File: src/rtl/eqn_pipe.sv
// eqn_pipe: elastic 3-stage pipeline computing E = (A + B) * C + A (unsigned, lossless).
// Latency: 3 cycles from the acceptance cycle to out_valid; 1 result/cycle sustained.
// Backpressure: valid/ready on both sides; stall freezes every stage and forces in_ready=0.
//
// Ports:
//   clk, rst (sync, active-high), flush (drop in-flight ops), stall (freeze)
//   in_valid/in_ready + A, B, C          operand side
//   out_valid/out_ready + E              result side
//   s1, s2, stage_valid                  debug view of the stage registers
//   res_count                            completed output handshakes, wraps
//
// Optional feature macro: EQN_PIPE_COLLAPSE_EN
//   defined   -> per-stage ready chain, bubbles are squeezed out
//   undefined -> one global enable, the whole pipe freezes on a blocked output
module eqn_pipe #(
  parameter int WIDTH = 8,
  parameter int OUT_W = 2*WIDTH+1,
  parameter int CNT_W = 16
) (
  input  logic               clk,
  input  logic               rst,
  input  logic               flush,
  input  logic               stall,
  input  logic               in_valid,
  output logic               in_ready,
  input  logic [WIDTH-1:0]   A,
  input  logic [WIDTH-1:0]   B,
  input  logic [WIDTH-1:0]   C,
  output logic               out_valid,
  input  logic               out_ready,
  output logic [OUT_W-1:0]   E,
  output logic [WIDTH:0]     s1,
  output logic [2*WIDTH:0]   s2,
  output logic [2:0]         stage_valid,
  output logic [CNT_W-1:0]   res_count
);

  localparam int S1_W = WIDTH + 1;
  localparam int S2_W = 2*WIDTH + 1;

  // Stage valid bits
  logic v1_q, v1_d;
  logic v2_q, v2_d;
  logic v3_q, v3_d;

  // Stage data registers
  logic [S1_W-1:0]  s1_q, s1_d;
  logic [WIDTH-1:0] a1_q, a1_d;
  logic [WIDTH-1:0] c1_q, c1_d;
  logic [S2_W-1:0]  s2_q, s2_d;
  logic [WIDTH-1:0] a2_q, a2_d;
  logic [OUT_W-1:0] e_q,  e_d;

  logic [CNT_W-1:0] cnt_q, cnt_d;

  // Per-stage load enables
  logic en1, en2, en3;
  logic out_xfer;

`ifdef EQN_PIPE_COLLAPSE_EN
  // Ready ripples back from the output: a stage may load whenever it is
  // empty or its occupant is moving on, so bubbles get filled.
  always_comb begin
    en3 = !stall && (!v3_q || out_ready);
    en2 = !stall && (!v2_q || en3);
    en1 = !stall && (!v1_q || en2);
  end
`else
  // Single enable: everything moves together or nothing moves.
  logic en_g;
  assign en_g = !stall && (!v3_q || out_ready);
  always_comb begin
    en3 = en_g;
    en2 = en_g;
    en1 = en_g;
  end
`endif

  assign in_ready = en1;
  assign out_xfer = v3_q && out_ready;

  always_comb begin
    v1_d  = v1_q;
    v2_d  = v2_q;
    v3_d  = v3_q;
    s1_d  = s1_q;
    a1_d  = a1_q;
    c1_d  = c1_q;
    s2_d  = s2_q;
    a2_d  = a2_q;
    e_d   = e_q;
    // Output handshakes count even in a flush or stall cycle.
    cnt_d = cnt_q + CNT_W'(out_xfer);

    if (flush) begin
      // Only validity is dropped; data registers keep their contents.
      v1_d = 1'b0;
      v2_d = 1'b0;
      v3_d = 1'b0;
    end else begin
      if (en1) begin
        v1_d = in_valid;
        s1_d = S1_W'(A) + S1_W'(B);
        a1_d = A;
        c1_d = C;
      end
      if (en2) begin
        v2_d = v1_q;
        // (WIDTH+1) x WIDTH bits fits exactly in 2*WIDTH+1 bits.
        s2_d = S2_W'(s1_q) * S2_W'(c1_q);
        a2_d = a1_q;
      end
      if (en3) begin
        v3_d = v2_q;
        e_d  = OUT_W'(s2_q) + OUT_W'(a2_q);
      end else if (out_xfer) begin
        // Only reachable under stall: the consumer took the result, so the
        // last stage empties while everything else stays frozen.
        v3_d = 1'b0;
      end
    end
  end

  always_ff @(posedge clk) begin
    if (rst) begin
      v1_q  <= 1'b0;
      v2_q  <= 1'b0;
      v3_q  <= 1'b0;
      s1_q  <= '0;
      a1_q  <= '0;
      c1_q  <= '0;
      s2_q  <= '0;
      a2_q  <= '0;
      e_q   <= '0;
      cnt_q <= '0;
    end else begin
      v1_q  <= v1_d;
      v2_q  <= v2_d;
      v3_q  <= v3_d;
      s1_q  <= s1_d;
      a1_q  <= a1_d;
      c1_q  <= c1_d;
      s2_q  <= s2_d;
      a2_q  <= a2_d;
      e_q   <= e_d;
      cnt_q <= cnt_d;
    end
  end

  assign out_valid   = v3_q;
  assign E           = e_q;
  assign s1          = s1_q;
  assign s2          = s2_q;
  assign stage_valid = {v3_q, v2_q, v1_q};
  assign res_count   = cnt_q;

endmodule
File: config.mk
export PLATFORM = asap7
export DESIGN_NAME = eqn_pipe
export DESIGN_NICKNAME = d
export VERILOG_FILES = /design/src/rtl/eqn_pipe.sv
export SDC_FILE = /design/constraint.sdc
export NUM_CORES = 1
export LEC_CHECK = 0
export BUFFER_PORTS_ARGS = -buffer_cell BUFx3_ASAP7_75t_R
export CAP_MARGIN = 20
export CORE_UTILIZATION = 45
export CORNER = BC
export DETAILED_ROUTE_END_ITERATION = 12
export PLACE_DENSITY = 0.63
export SYNTH_ARGS = -nofsm -noshare
export SYNTH_HDL_FRONTEND = slang
export SYNTH_SLANG_ARGS = --single-unit
File: constraint.sdc
# times in ps, capacitances in fF
create_clock -name clk -period 1210 [get_ports clk]
set_clock_uncertainty 5 [all_clocks]
set_input_delay 121 -clock clk [delete_from_list [all_inputs] [get_ports clk]]
set_output_delay 121 -clock clk [all_outputs]
set_load 1 [all_outputs]
# After elaboration in Yosys (flattened, before gate mapping)
# Index checks and enable logic that the tools add are counted.
# W data, S select, Z words.
# op_classes
add_sub_neg	3
mul	1
n_mux	2
n_bitwise	1
n_reduce_logical	8
# ops
cell	count
$add A17 B8 Y17	1
$mul A9 B8 Y17	1
$add A16 B1 Y16	1
$add A8 B8 Y9	1
$logic_and A1 B1 Y1	2
$logic_not A1 Y1	2
$mux W1	2
$reduce_and A2 Y1	1
$reduce_bool A2 Y1	1
$reduce_or A2 Y1	1
$logic_or A1 B1 Y1	1
$not A1 Y1	1
# word_totals
regBits	86
input_bits	30
out_inout_bits	64
elab_cells	25

# Longest topological paths before layout
# Gate-level depths: netlist of the first run.
# logic_depth
depth_word	4
mapped_depth	18
mapped_depth_nobuf	18

# Worst setup path before layout of the first run
# Ideal clock, no wire load.
# synth_timing
kind	reg2reg
start	reg c1_q[2]
end	reg s2_q[14], in the netlist s2[14]
setup_ps	15.1
arrival_time_ps	472.4
required_time_ps	1189.9
path_slack_ps	717.4
path_stages_with_launch	16
path_buffers	1
period_less_slack_ps	492.6
cell_sequence	DFFHQNx1 BUFx2 NOR2x1 FAx1 INVx1 FAx1 INVx1 FAx1 INVx1 FAx1 OA211x2 AO21x1 OR4x1 AOI221x1 OA31x2 OA31x2
# synth_via
elab_chain_cells	1
# synth_lines
element	line_no	text
start, declared	49	logic [WIDTH-1:0] c1_q, c1_d;
start signal, assigned	131	c1_q <= '0;
start signal, assigned	142	c1_q <= c1_d;
$mul A9 B8 Y17	110	s2_d = S2_W'(s1_q) * S2_W'(c1_q);
end signal, assigned	132	s2_q <= '0;
end signal, assigned	143	s2_q <= s2_d;
end, declared	50	logic [S2_W-1:0] s2_q, s2_d;
# Every way passes these cells.
# A chain may end at the register's enable or synchronous reset.

# Final worst setup path of the first run
# Same ends and word-level chain as after synthesis.

==> results.sh, run 1 <==
export IMPL_status="completed"
export IMPL_setup_violations=0
export IMPL_cts_htree_levels=3
export IMPL_p_switching_mw=0.0816
export IMPL_die_h_um=16.5
export IMPL_drtIter0Drc=180
export IMPL_clock_sinks=86
export IMPL_routed_via_density=6.63
export IMPL_drive_gt1_frac=0.384
export IMPL_grt_remaining_overflow=0
export IMPL_yosys_warnings=1
export IMPL_path_class="flip-flop to flip-flop"
export IMPL_rsz0062_at_grt="no"
export IMPL_avgSynthCellArea_sq_um=0.121
export IMPL_num_rows=53
export IMPL_path_clk_slew_ps=21
export IMPL_initial_core_util=0.458
export IMPL_power_frac_clock=0.298
export IMPL_antenna_cells=0
export IMPL_routed_wirelength_um=1680
export IMPL_syn_nets=861
export IMPL_drv_cap=0
export IMPL_cp_startpoint="c1_q[2]$_SDFFE_PP0P_"
export IMPL_hpwl_um=1340
export IMPL_min_from="res_count[6]$_SDFF_PP0_"
export IMPL_min_path_cells=2
export IMPL_ys_seq_area_frac=0.265
export IMPL_seq_area_sq_um=25.1
export IMPL_cts_root_buf="BUFx4"
export IMPL_yosysUniqueCellTypes=35
export IMPL_async_flop_share=0
export IMPL_worst_pin_slew_ps=236
export IMPL_grt_pass1_wl_um=2800
export IMPL_r2r_slack_ps=674
export IMPL_critPathBufInv=3
export IMPL_cts_setup_buffers=0
export IMPL_final_nets=921
export IMPL_cts_buffer_depth=2
export IMPL_hold_path_class="flip-flop to flip-flop"
export IMPL_power_frac_seq=0.458
export IMPL_yosysTopAreaCell="DFFHQNx1"
export IMPL_cp_common_cell="FAx1"
export IMPL_syn_area_sq_um=94.5
export IMPL_fillers=1081
export IMPL_wl_per_cell_um=1.77
export IMPL_cp_arrival_ps=573
export IMPL_cts_tree="done"
export IMPL_drcViolationCount=0
export IMPL_cts_buffers=9
export IMPL_reg2reg_to="s2[14]$_SDFFE_PP0P_"
export IMPL_peakVddDrop_v=0.000814
export IMPL_antenna_left=0
export IMPL_total_power_mw=0.267
export IMPL_track_usage=0.0788
export IMPL_finalCriticalPeriod_ps=536
export IMPL_fmax_mhz=1870
export IMPL_holdPathEnd="res_count[6]$_SDFF_PP0_"
export IMPL_hold_buffers=0
export IMPL_endpoint_kind="flip-flop"
export IMPL_insertion_delay_ps=51
export IMPL_dp_cells=936
export IMPL_io_pins=94
export IMPL_r2r_cells=14
export IMPL_cts_resized=0
export IMPL_firstDrtPassIters=4
export IMPL_grt_max_degree=68
export IMPL_core_sq_um=206
export IMPL_multi_input_area_sq_um=59.8
export IMPL_post_route_util=0.508
export IMPL_critical_path_max_stage_delay_ps=83
export IMPL_syn_to_final_growth_pct=10.9
export IMPL_hold_violations=0
export IMPL_period_share=0.443
export IMPL_crit_slowest_cell="FAx1"
export IMPL_p_comb_frac=0.244
export IMPL_r2r_start="c1_q[2]$_SDFFE_PP0P_"
export IMPL_die_area_sq_um=272
export IMPL_synth_area_leaders="DFFHQNx1 (27%), FAx1 (11%), XNOR2x2 (7.6%)"
export IMPL_synth_main_ff_cell="DFFHQNx1"
export IMPL_path_cells="NOR2x1, FAx1, INVx1, FAx1, INVx1, FAx1, INVx1, FAx1, OA211x2, AO21x1, OR4x1, AOI221x1, OA31x2, OA31x2"
export IMPL_crit_required_ps=1247
export IMPL_worstPathMaxFanout=14
export IMPL_hold_ws_ps=42.8
export IMPL_ys_ff_latch=86
export IMPL_drv_slew=0
export IMPL_max_slew_margin=0.263
export IMPL_synth_cells=781
export IMPL_die_width_um=16.5
export IMPL_grt_pass1_vias=5996
export IMPL_dr_total_vias=6311
export IMPL_synth_top_area_share=0.265
export IMPL_startpoint_type="flip-flop"
export IMPL_netSwitchingFraction=0.305
export IMPL_tns_ps=0
export IMPL_critical_path_top_delay_family="adder cells"
export IMPL_power_leakage_nw=72.2
export IMPL_power_density_nw_per_um2=2550
export IMPL_p_int_mw=0.186
export IMPL_fin_cells=952
export IMPL_globalplace_congestion=0.553
export IMPL_port_buffers=93
-- stage by stage --
stage | worst slack (ps) | cell area [sq um]
6_report | 674 | 105
5_1_grt | 652 | 105
4_1_cts | 676 | 105
3_5_place_dp | 673 | 103
3_3_place_gp | 684 | 103
2_1_floorplan | 717 | 94.5
-- power groups by stage --
stage | Combinational [mW] | Sequential, mW | Clock, mW
after floorplan | 0.0596 | 0.120 | 0
after detailed placement | 0.0656 | 0.127 | 0
final | 0.0653 | 0.122 | 0.0796
after global placement | 0.0652 | 0.126 | 0
after CTS | 0.0657 | 0.122 | 0.0810
after global routing | 0.0687 | 0.123 | 0.0844
-- worst register-to-register path, stage delays in order, from the launching register on --
cell,delay [ps]
DFFHQNx1,78
NOR2x1,29
FAx1,41
INVx1,14
FAx1,30
INVx1,15
FAx1,31
INVx1,14
FAx1,83
OA211x2,53
AO21x1,18
OR4x1,42
AOI221x1,27
OA31x2,30
OA31x2,19
-- how the worst max path moves through the flow --
stage	depth (start not counted)	slack (ps)	to
final	14	674	s2[14]$_SDFFE_PP0P_
after global routing	14	652	s2[14]$_SDFFE_PP0P_
after CTS	14	676	s2[14]$_SDFFE_PP0P_
after detailed placement	14	673	s2[14]$_SDFFE_PP0P_
after global placement	14	684	s2[14]$_SDFFE_PP0P_
after floorplan	15	717	s2[14]$_SDFFE_PP0P_
-- cells in the mapped netlist, drive strengths merged, types with 4 or more instances --
cell / count
DFFHQN: 86
NOR2: 78
NAND2: 56
XOR2: 15
FA: 50
AND4: 5
OA31: 4
OR3: 24
OA21: 17
OR2: 24
INV: 146
XNOR2: 46
AND3: 18
MAJ: 17
AND2: 24
OR4: 7
AO21: 19
OA211: 61
OR5: 8
BUF: 46
AOI21: 5
OAI21: 10
-- cells in the final DEF, fill, tap and decap left out, drive strengths merged, types with 4 or more instances in the layout --
cell | netlist | final
XNOR2 | 46 | 46
DFFHQN | 86 | 86
INV | 146 | 150
AOI21 | 5 | 5
FA | 50 | 50
AO21 | 19 | 19
OR2 | 24 | 24
NAND2 | 56 | 56
AND4 | 5 | 5
AND3 | 18 | 18
OA211 | 61 | 61
OA31 | 4 | 4
OR4 | 7 | 7
NOR2 | 78 | 78
MAJ | 17 | 17
OR3 | 24 | 24
OR5 | 8 | 8
OAI21 | 10 | 10
BUF | 46 | 107
XOR2 | 15 | 15
AND2 | 24 | 24
OA21 | 17 | 17
-- area by class of cell --
cell class	count	share of cell area
multi-input cells	503	0.571
clock inverters	4	0.00390
clock buffers	12	0.0159
well taps	106	0.0295
repair buffers	95	0.0794
flip-flops and latches	86	0.239
inverters	146	0.0610
-- flip-flops by register name (all words and copies together) (netlist names) --
register	flops
E	17
s2	17
res_count	16
s1	9
a1_q	8
a2_q	8
c1_q	8
out_valid	1
v1_q	1
v2_q	1
-- cells by family after synthesis --
| kind of cell | synth area share |
|---|---|
| fa+ha+maj | 0.132 |
| xor+xnor | 0.104 |
| simple gates | 0.237 |
| buf+inv | 0.103 |
| compound gates | 0.159 |
| flops | 0.265 |
-- metal layers --
metal / vias up / track usage / routed length, um
M1: 2496 / - / -
M2: 3481 / 0.186 / 682
M7: - / 0 / 0
M6: 0 / 0 / 0
M4: 52 / 0.0237 / 155
M3: 282 / 0.155 / 796
M5: 0 / 0.0199 / 50
(Power assumes the default switching activity.)
==> run 2: changes to the inputs <==
- clock period: 1210 -> 504 ps (I/O delays scaled with it)
==> run 2 against run 1 <==
Net effect:
- wire length increased by 1.2%
- largest power group unchanged
- critical path type unchanged
- worst hold slack got worse by 36 ps
- non-clock buffer count increased by 19
- highest routed layer unchanged
- die area unchanged
- setup slack got worse by 650 ps
==> results.sh, run 2 (synthesis results as in run 1) <==
export IMPL_grt_pass1_wl_um=2810
export IMPL_final_common_cell="INVx1"
export IMPL_track_usage=0.0795
export IMPL_drive_gt1_frac=0.406
export IMPL_fmax_mhz=2100
export IMPL_status="completed"
export IMPL_cts_root_buf="BUFx4"
export IMPL_cp_arrival_ps=515
export IMPL_routed_via_density=6.52
export IMPL_peakVddDrop_v=0.00198
export IMPL_drtIter0Drc=196
export IMPL_syn_to_final_growth_pct=12.9
export IMPL_die_width_um=16.5
export IMPL_grt_pass1_vias=5973
export IMPL_grt_max_degree=68
export IMPL_power_leakage_nw=74.6
export IMPL_max_slew_margin=0.347
export IMPL_hold_buffers=0
export IMPL_insertion_delay_ps=50
export IMPL_hpwl_um=1370
export IMPL_crit_required_ps=542
export IMPL_die_area_sq_um=272
export IMPL_initial_core_util=0.458
export IMPL_cts_tree="done"
export IMPL_multi_input_area_sq_um=59.8
export IMPL_wl_m2_um=692
export IMPL_worstPathMaxFanout=7
export IMPL_total_power_mw=0.650
export IMPL_path_class="flip-flop to flip-flop"
export IMPL_firstDrtPassIters=4
export IMPL_drv_cap=0
export IMPL_fillers=1130
export IMPL_final_cell_mix="INVx1 (146), BUFx3 (114), DFFHQNx1 (78), NOR2x1 (78), OA211x2 (61)"
export IMPL_core_sq_um=206
export IMPL_critical_path_top_delay_family="compound AO/OA/AOI/OAI gates"
export IMPL_setup_violations=0
export IMPL_rsz0062_at_grt="no"
export IMPL_critical_path_max_stage_delay_ps=64
export IMPL_critPathBufInv=2
export IMPL_hold_violations=0
export IMPL_m4WireLength_um=138
export IMPL_finalCriticalPeriod_ps=477
export IMPL_drcViolationCount=0
export IMPL_startpoint_type="flip-flop"
export IMPL_cts_buffer_depth=2
export IMPL_cp_common_cell="FAx1"
export IMPL_endpoint_kind="flip-flop"
export IMPL_routed_wirelength_um=1700
export IMPL_clock_sinks=86
export IMPL_io_pins=94
export IMPL_path_cells="NOR2x1, XNOR2x2, XNOR2x2, FAx1, INVx1, FAx1, INVx1, FAx1, OA211x2, AO21x1, OR4x1, AOI221x1, OA31x2, OA31x2"
export IMPL_antenna_left=0
export IMPL_cts_htree_levels=3
export IMPL_crit_slowest_cell="FAx1"
export IMPL_worst_pin_slew_ps=209
export IMPL_drv_slew=0
export IMPL_final_nets=940
export IMPL_grt_remaining_overflow=0
export IMPL_die_h_um=16.5
export IMPL_num_rows=53
export IMPL_power_density_nw_per_um2=6090
export IMPL_period_share=0.946
export IMPL_globalplace_congestion=0.536
export IMPL_antenna_cells=0
export IMPL_path_clk_slew_ps=21
export IMPL_tns_ps=0
export IMPL_seq_area_sq_um=25.2
export IMPL_dr_total_vias=6328
export IMPL_hold_path_class="primary input to flip-flop"
export IMPL_wl_per_cell_um=1.76
export IMPL_cts_buffers=9
export IMPL_wl_m3_um=826
export IMPL_port_buffers=93
==> run 2: cell count changes in the layout (fill, tap and decap cells not counted), sizes merged <==
cell     change
BUF         +18
CKINVDC      +1
INV          -1
==> run 2: report_power, final <==
group / leakage, nW / internal, mW / switching [mW]
sequential: 14.4 / 0.272 / 0.0176
clock: 1.71 / 0.0895 / 0.101
combinational: 58.5 / 0.0897 / 0.0806
total: 74.6 / 0.451 / 0.199
==> run 2: worst register-to-register path: cells and delay by family, from the launching register on <==
family / cells / stage delay, ps
AOI/OAI and AO/OA: 5 / 130
xor gates and xnor gates: 2 / 52
adders and majority gates: 3 / 124
buffers and inverters: 2 / 29
DFF: 1 / 63
and+or+nand+nor: 2 / 67
==> run 2: per-stage QoR <==
| step | hold WS [ps] | area (sq um) | util | worst slack, ps | cells |
|---|---|---|---|---|---|
| 2_1_floorplan | 40.5 | 94.5 | - | 11.4 | 781 |
| 3_3_place_gp | 42.0 | 104 | 0.504 | 16.9 | 951 |
| 3_5_place_dp | 43.4 | 104 | 0.504 | 6.83 | 951 |
| 4_1_cts | 5.62 | 106 | 0.515 | 8.20 | 966 |
| 5_1_grt | 4.47 | 107 | 0.517 | 4.35 | 970 |
| 6_report | 6.88 | 107 | 0.517 | 27.2 | 970 |
==> run 2: worst paths after layout <==
path                           start                       to  slack (ps)  depth (start not counted)
min reg2reg  res_count[5]$_SDFF_PP0_  res_count[6]$_SDFF_PP0_          42                          2
min                              rst       E[12]$_SDFFE_PP0P_           7                          2
max             c1_q[7]$_SDFFE_PP0P_      s2[14]$_SDFFE_PP0P_          27                         14
max reg2reg     c1_q[7]$_SDFFE_PP0P_      s2[14]$_SDFFE_PP0P_          27                         14
==> run 2: timing repair <==
action / 4_1_cts / 5_1_grt
setup buffers: 0 / 4
resized for setup: 0 / 8
setup endpoints to repair: 0 / 2
==> run 2: per-layer routing <==
layer	vias to the layer above	track usage	share of wire
M1	2532	-	-
M2	3489	0.189	0.41
M3	252	0.159	0.48
M4	55	0.0213	0.081
M5	0	0.0185	0.028
M6	0	0	0
M7	-	0	0
==> run 2: area by class of cell <==
type | count | area share
clock buffer | 11 | 0.0149
sequential | 86 | 0.236
clock inverter | 4 | 0.00601
timing repair buffer | 114 | 0.0935
tap | 106 | 0.0290
inverter | 146 | 0.0599
multi-input combinational | 503 | 0.561
==> run 3: changes to the inputs <==
- CELL_PAD_IN_SITES_DETAIL_PLACEMENT: unset -> 2
- CELL_PAD_IN_SITES_GLOBAL_PLACEMENT: unset -> 2
- CORE_UTILIZATION: 45 -> 38
- PLACE_DENSITY: 0.63 -> 0.8
==> run 3 against run 2 <==
Net effect:
- register-to-register slack worse by 5 ps
- non-clock buffer count up 6
- worst hold slack worse by 0.37 ps
==> results.sh, run 3 (synthesis results as in run 1) <==
export IMPL_status="completed"
export IMPL_critPathBufInv=3
export IMPL_final_common_cell="INVx1"
export IMPL_final_nets=946
export IMPL_power_frac_seq=0.436
export IMPL_drv_cap=0
export IMPL_r2r_slack_ps=22
export IMPL_grt_max_degree=64
export IMPL_pre_cts_ws_ps=1.32
export IMPL_grt_pass1_vias=6573
export IMPL_p_switching_mw=0.212
export IMPL_die_area_sq_um=316
export IMPL_hold_ws_ps=6.51
export IMPL_total_power_mw=0.657
export IMPL_fin_ws_ps=22.3
export IMPL_reg2reg_to="s2[14]$_SDFFE_PP0P_"
export IMPL_tns_ps=0
export IMPL_initial_core_util=0.384
export IMPL_routed_wirelength_um=2010
export IMPL_cp_startpoint="s1[1]$_SDFFE_PP0P_"
export IMPL_r2r_cells=15
export IMPL_hpwl_um=1630
export IMPL_worstPathMaxFanout=11
export IMPL_path_class="flip-flop to flip-flop"
export IMPL_num_rows=58
export IMPL_cts_tree="done"
export IMPL_hold_violations=0
export IMPL_track_usage=0.0777
export IMPL_endpoint_kind="flip-flop"
export IMPL_grt_remaining_overflow=0
export IMPL_syn_to_final_growth_pct=14.1
export IMPL_firstDrtPassIters=3
export IMPL_crit_slowest_cell="DFFHQNx1"
export IMPL_final_cell_mix="INVx1 (146), BUFx3 (119), DFFHQNx1 (85)"
export IMPL_path_cells="NOR2x1, XNOR2x2, XNOR2x2, FAx1, INVx1, FAx1, INVx1, FAx1, BUFx3, OA222x2, OA21x2, OR4x1, AOI221x1, OA31x2, OA31x2"
export IMPL_fmax_mhz=2080
export IMPL_crit_end="s2[14]$_SDFFE_PP0P_"
export IMPL_crit_required_ps=541
export IMPL_max_slew_margin=0.256
export IMPL_r2r_start="s1[1]$_SDFFE_PP0P_"
export IMPL_antenna_cells=0
export IMPL_fillers=1570
export IMPL_rsz0062_at_grt="no"
export IMPL_critical_path_top_delay_family="adder cells"
export IMPL_setup_violations=0
export IMPL_routed_via_density=6.59
export IMPL_netSwitchingFraction=0.323
export IMPL_cp_depth=15
export IMPL_finalCriticalPeriod_ps=482
export IMPL_wl_per_cell_um=2.04
export IMPL_globalplace_congestion=0.528
export IMPL_p_int_mw=0.445
export IMPL_antenna_left=0
export IMPL_die_width_um=17.8
export IMPL_drtIter0Drc=181
export IMPL_drcViolationCount=0
export IMPL_grt_pass1_wl_um=3260
export IMPL_power_frac_clock=0.294
export IMPL_worst_pin_slew_ps=238
export IMPL_path_clk_slew_ps=24
export IMPL_peakVddDrop_v=0.00202
export IMPL_port_buffers=93
export IMPL_startpoint_type="flip-flop"
export IMPL_post_route_util=0.438
export IMPL_die_h_um=17.8
export IMPL_critical_path_max_stage_delay_ps=69
export IMPL_cp_arrival_ps=519
export IMPL_cts_buffers=9
export IMPL_clock_sinks=86
export IMPL_core_sq_um=246
export IMPL_p_comb_frac=0.270
export IMPL_dr_total_vias=6507
export IMPL_hold_path_class="primary input to flip-flop"
export IMPL_io_pins=94
export IMPL_period_share=0.956
export IMPL_drive_gt1_frac=0.403
export IMPL_insertion_delay_ps=51
export IMPL_cp_common_cell="FAx1"
export IMPL_drv_slew=0
export IMPL_power_density_nw_per_um2=6100
export IMPL_cts_root_buf="BUFx4"
export IMPL_power_leakage_nw=75.2
export IMPL_cts_htree_levels=3
export IMPL_cts_buffer_depth=2
-- run 3: worst min-delay path by stage --
stage                              from  slack [ps]  depth (start not counted)                        to
6_report                            rst           7                          2        E[15]$_SDFFE_PP0P_
3_3_place_gp   res_count[14]$_SDFF_PP0_          42                          2  res_count[14]$_SDFF_PP0_
4_1_cts                             rst           4                          2        E[15]$_SDFFE_PP0P_
3_5_place_dp   res_count[14]$_SDFF_PP0_          44                          2  res_count[14]$_SDFF_PP0_
5_1_grt                             rst           4                          2        E[15]$_SDFFE_PP0P_
2_1_floorplan  res_count[14]$_SDFF_PP0_          41                          2  res_count[14]$_SDFF_PP0_
-- run 3: power groups by stage --
| stage | clock (mW) | sequential (mW) | combinational, mW |
|---|---|---|---|
| 5_1_grt | 0.204 | 0.288 | 0.186 |
| 2_1_floorplan | 0 | 0.289 | 0.143 |
| 3_5_place_dp | 0 | 0.297 | 0.175 |
| 4_1_cts | 0.197 | 0.287 | 0.175 |
| 3_3_place_gp | 0 | 0.297 | 0.172 |
| 6_report | 0.193 | 0.287 | 0.178 |
-- run 3: timing repair --
| item | 4_1_cts | 5_1_grt |
|---|---|---|
| setup endpoints to repair | 0 | 2 |
| hold buffers | 0 | 0 |
| setup buffers | 0 | 4 |
| gates resized for setup | 0 | 1 |
-- run 3: stage by stage --
step	instances	area [sq um]
6_report	987	108
5_1_grt	987	108
4_1_cts	982	107
3_5_place_dp	966	105
3_3_place_gp	966	105
2_1_floorplan	781	94.5
-- run 3: layer usage --
layer	global-route usage	up-vias	share of wire	wire length, um
M1	-	2546	-	-
M2	0.183	3700	0.43	872
M3	0.161	207	0.50	1000
M4	0.0182	54	0.046	92
M5	0.0148	0	0.020	41
M6	0	0	0	0
M7	0	-	0	0
-- run 3: final cells by class --
type                            instances  area, sq um  share of cell area
Multi-Input combinational cell        503         59.8               0.555
Sequential cell                        86         25.1               0.233
Timing Repair Buffer                  120         10.7              0.0990
Inverter                              146         6.39              0.0592
Tap cell                              116         3.38              0.0314
Clock buffer                           10         1.36              0.0126
Clock inverter                          6         1.14              0.0105
-- run 3: worst reg2reg max path, stage by stage, from the launching register on --
cell and delay (ps):
DFFHQNx1 69, NOR2x1 26, XNOR2x2 25, XNOR2x2 27, FAx1 29, INVx1 15
FAx1 29, INVx1 14, FAx1 59, BUFx3 22, OA222x2 23, OA21x2 14
OR4x1 40, AOI221x1 26, OA31x2 29, OA31x2 19
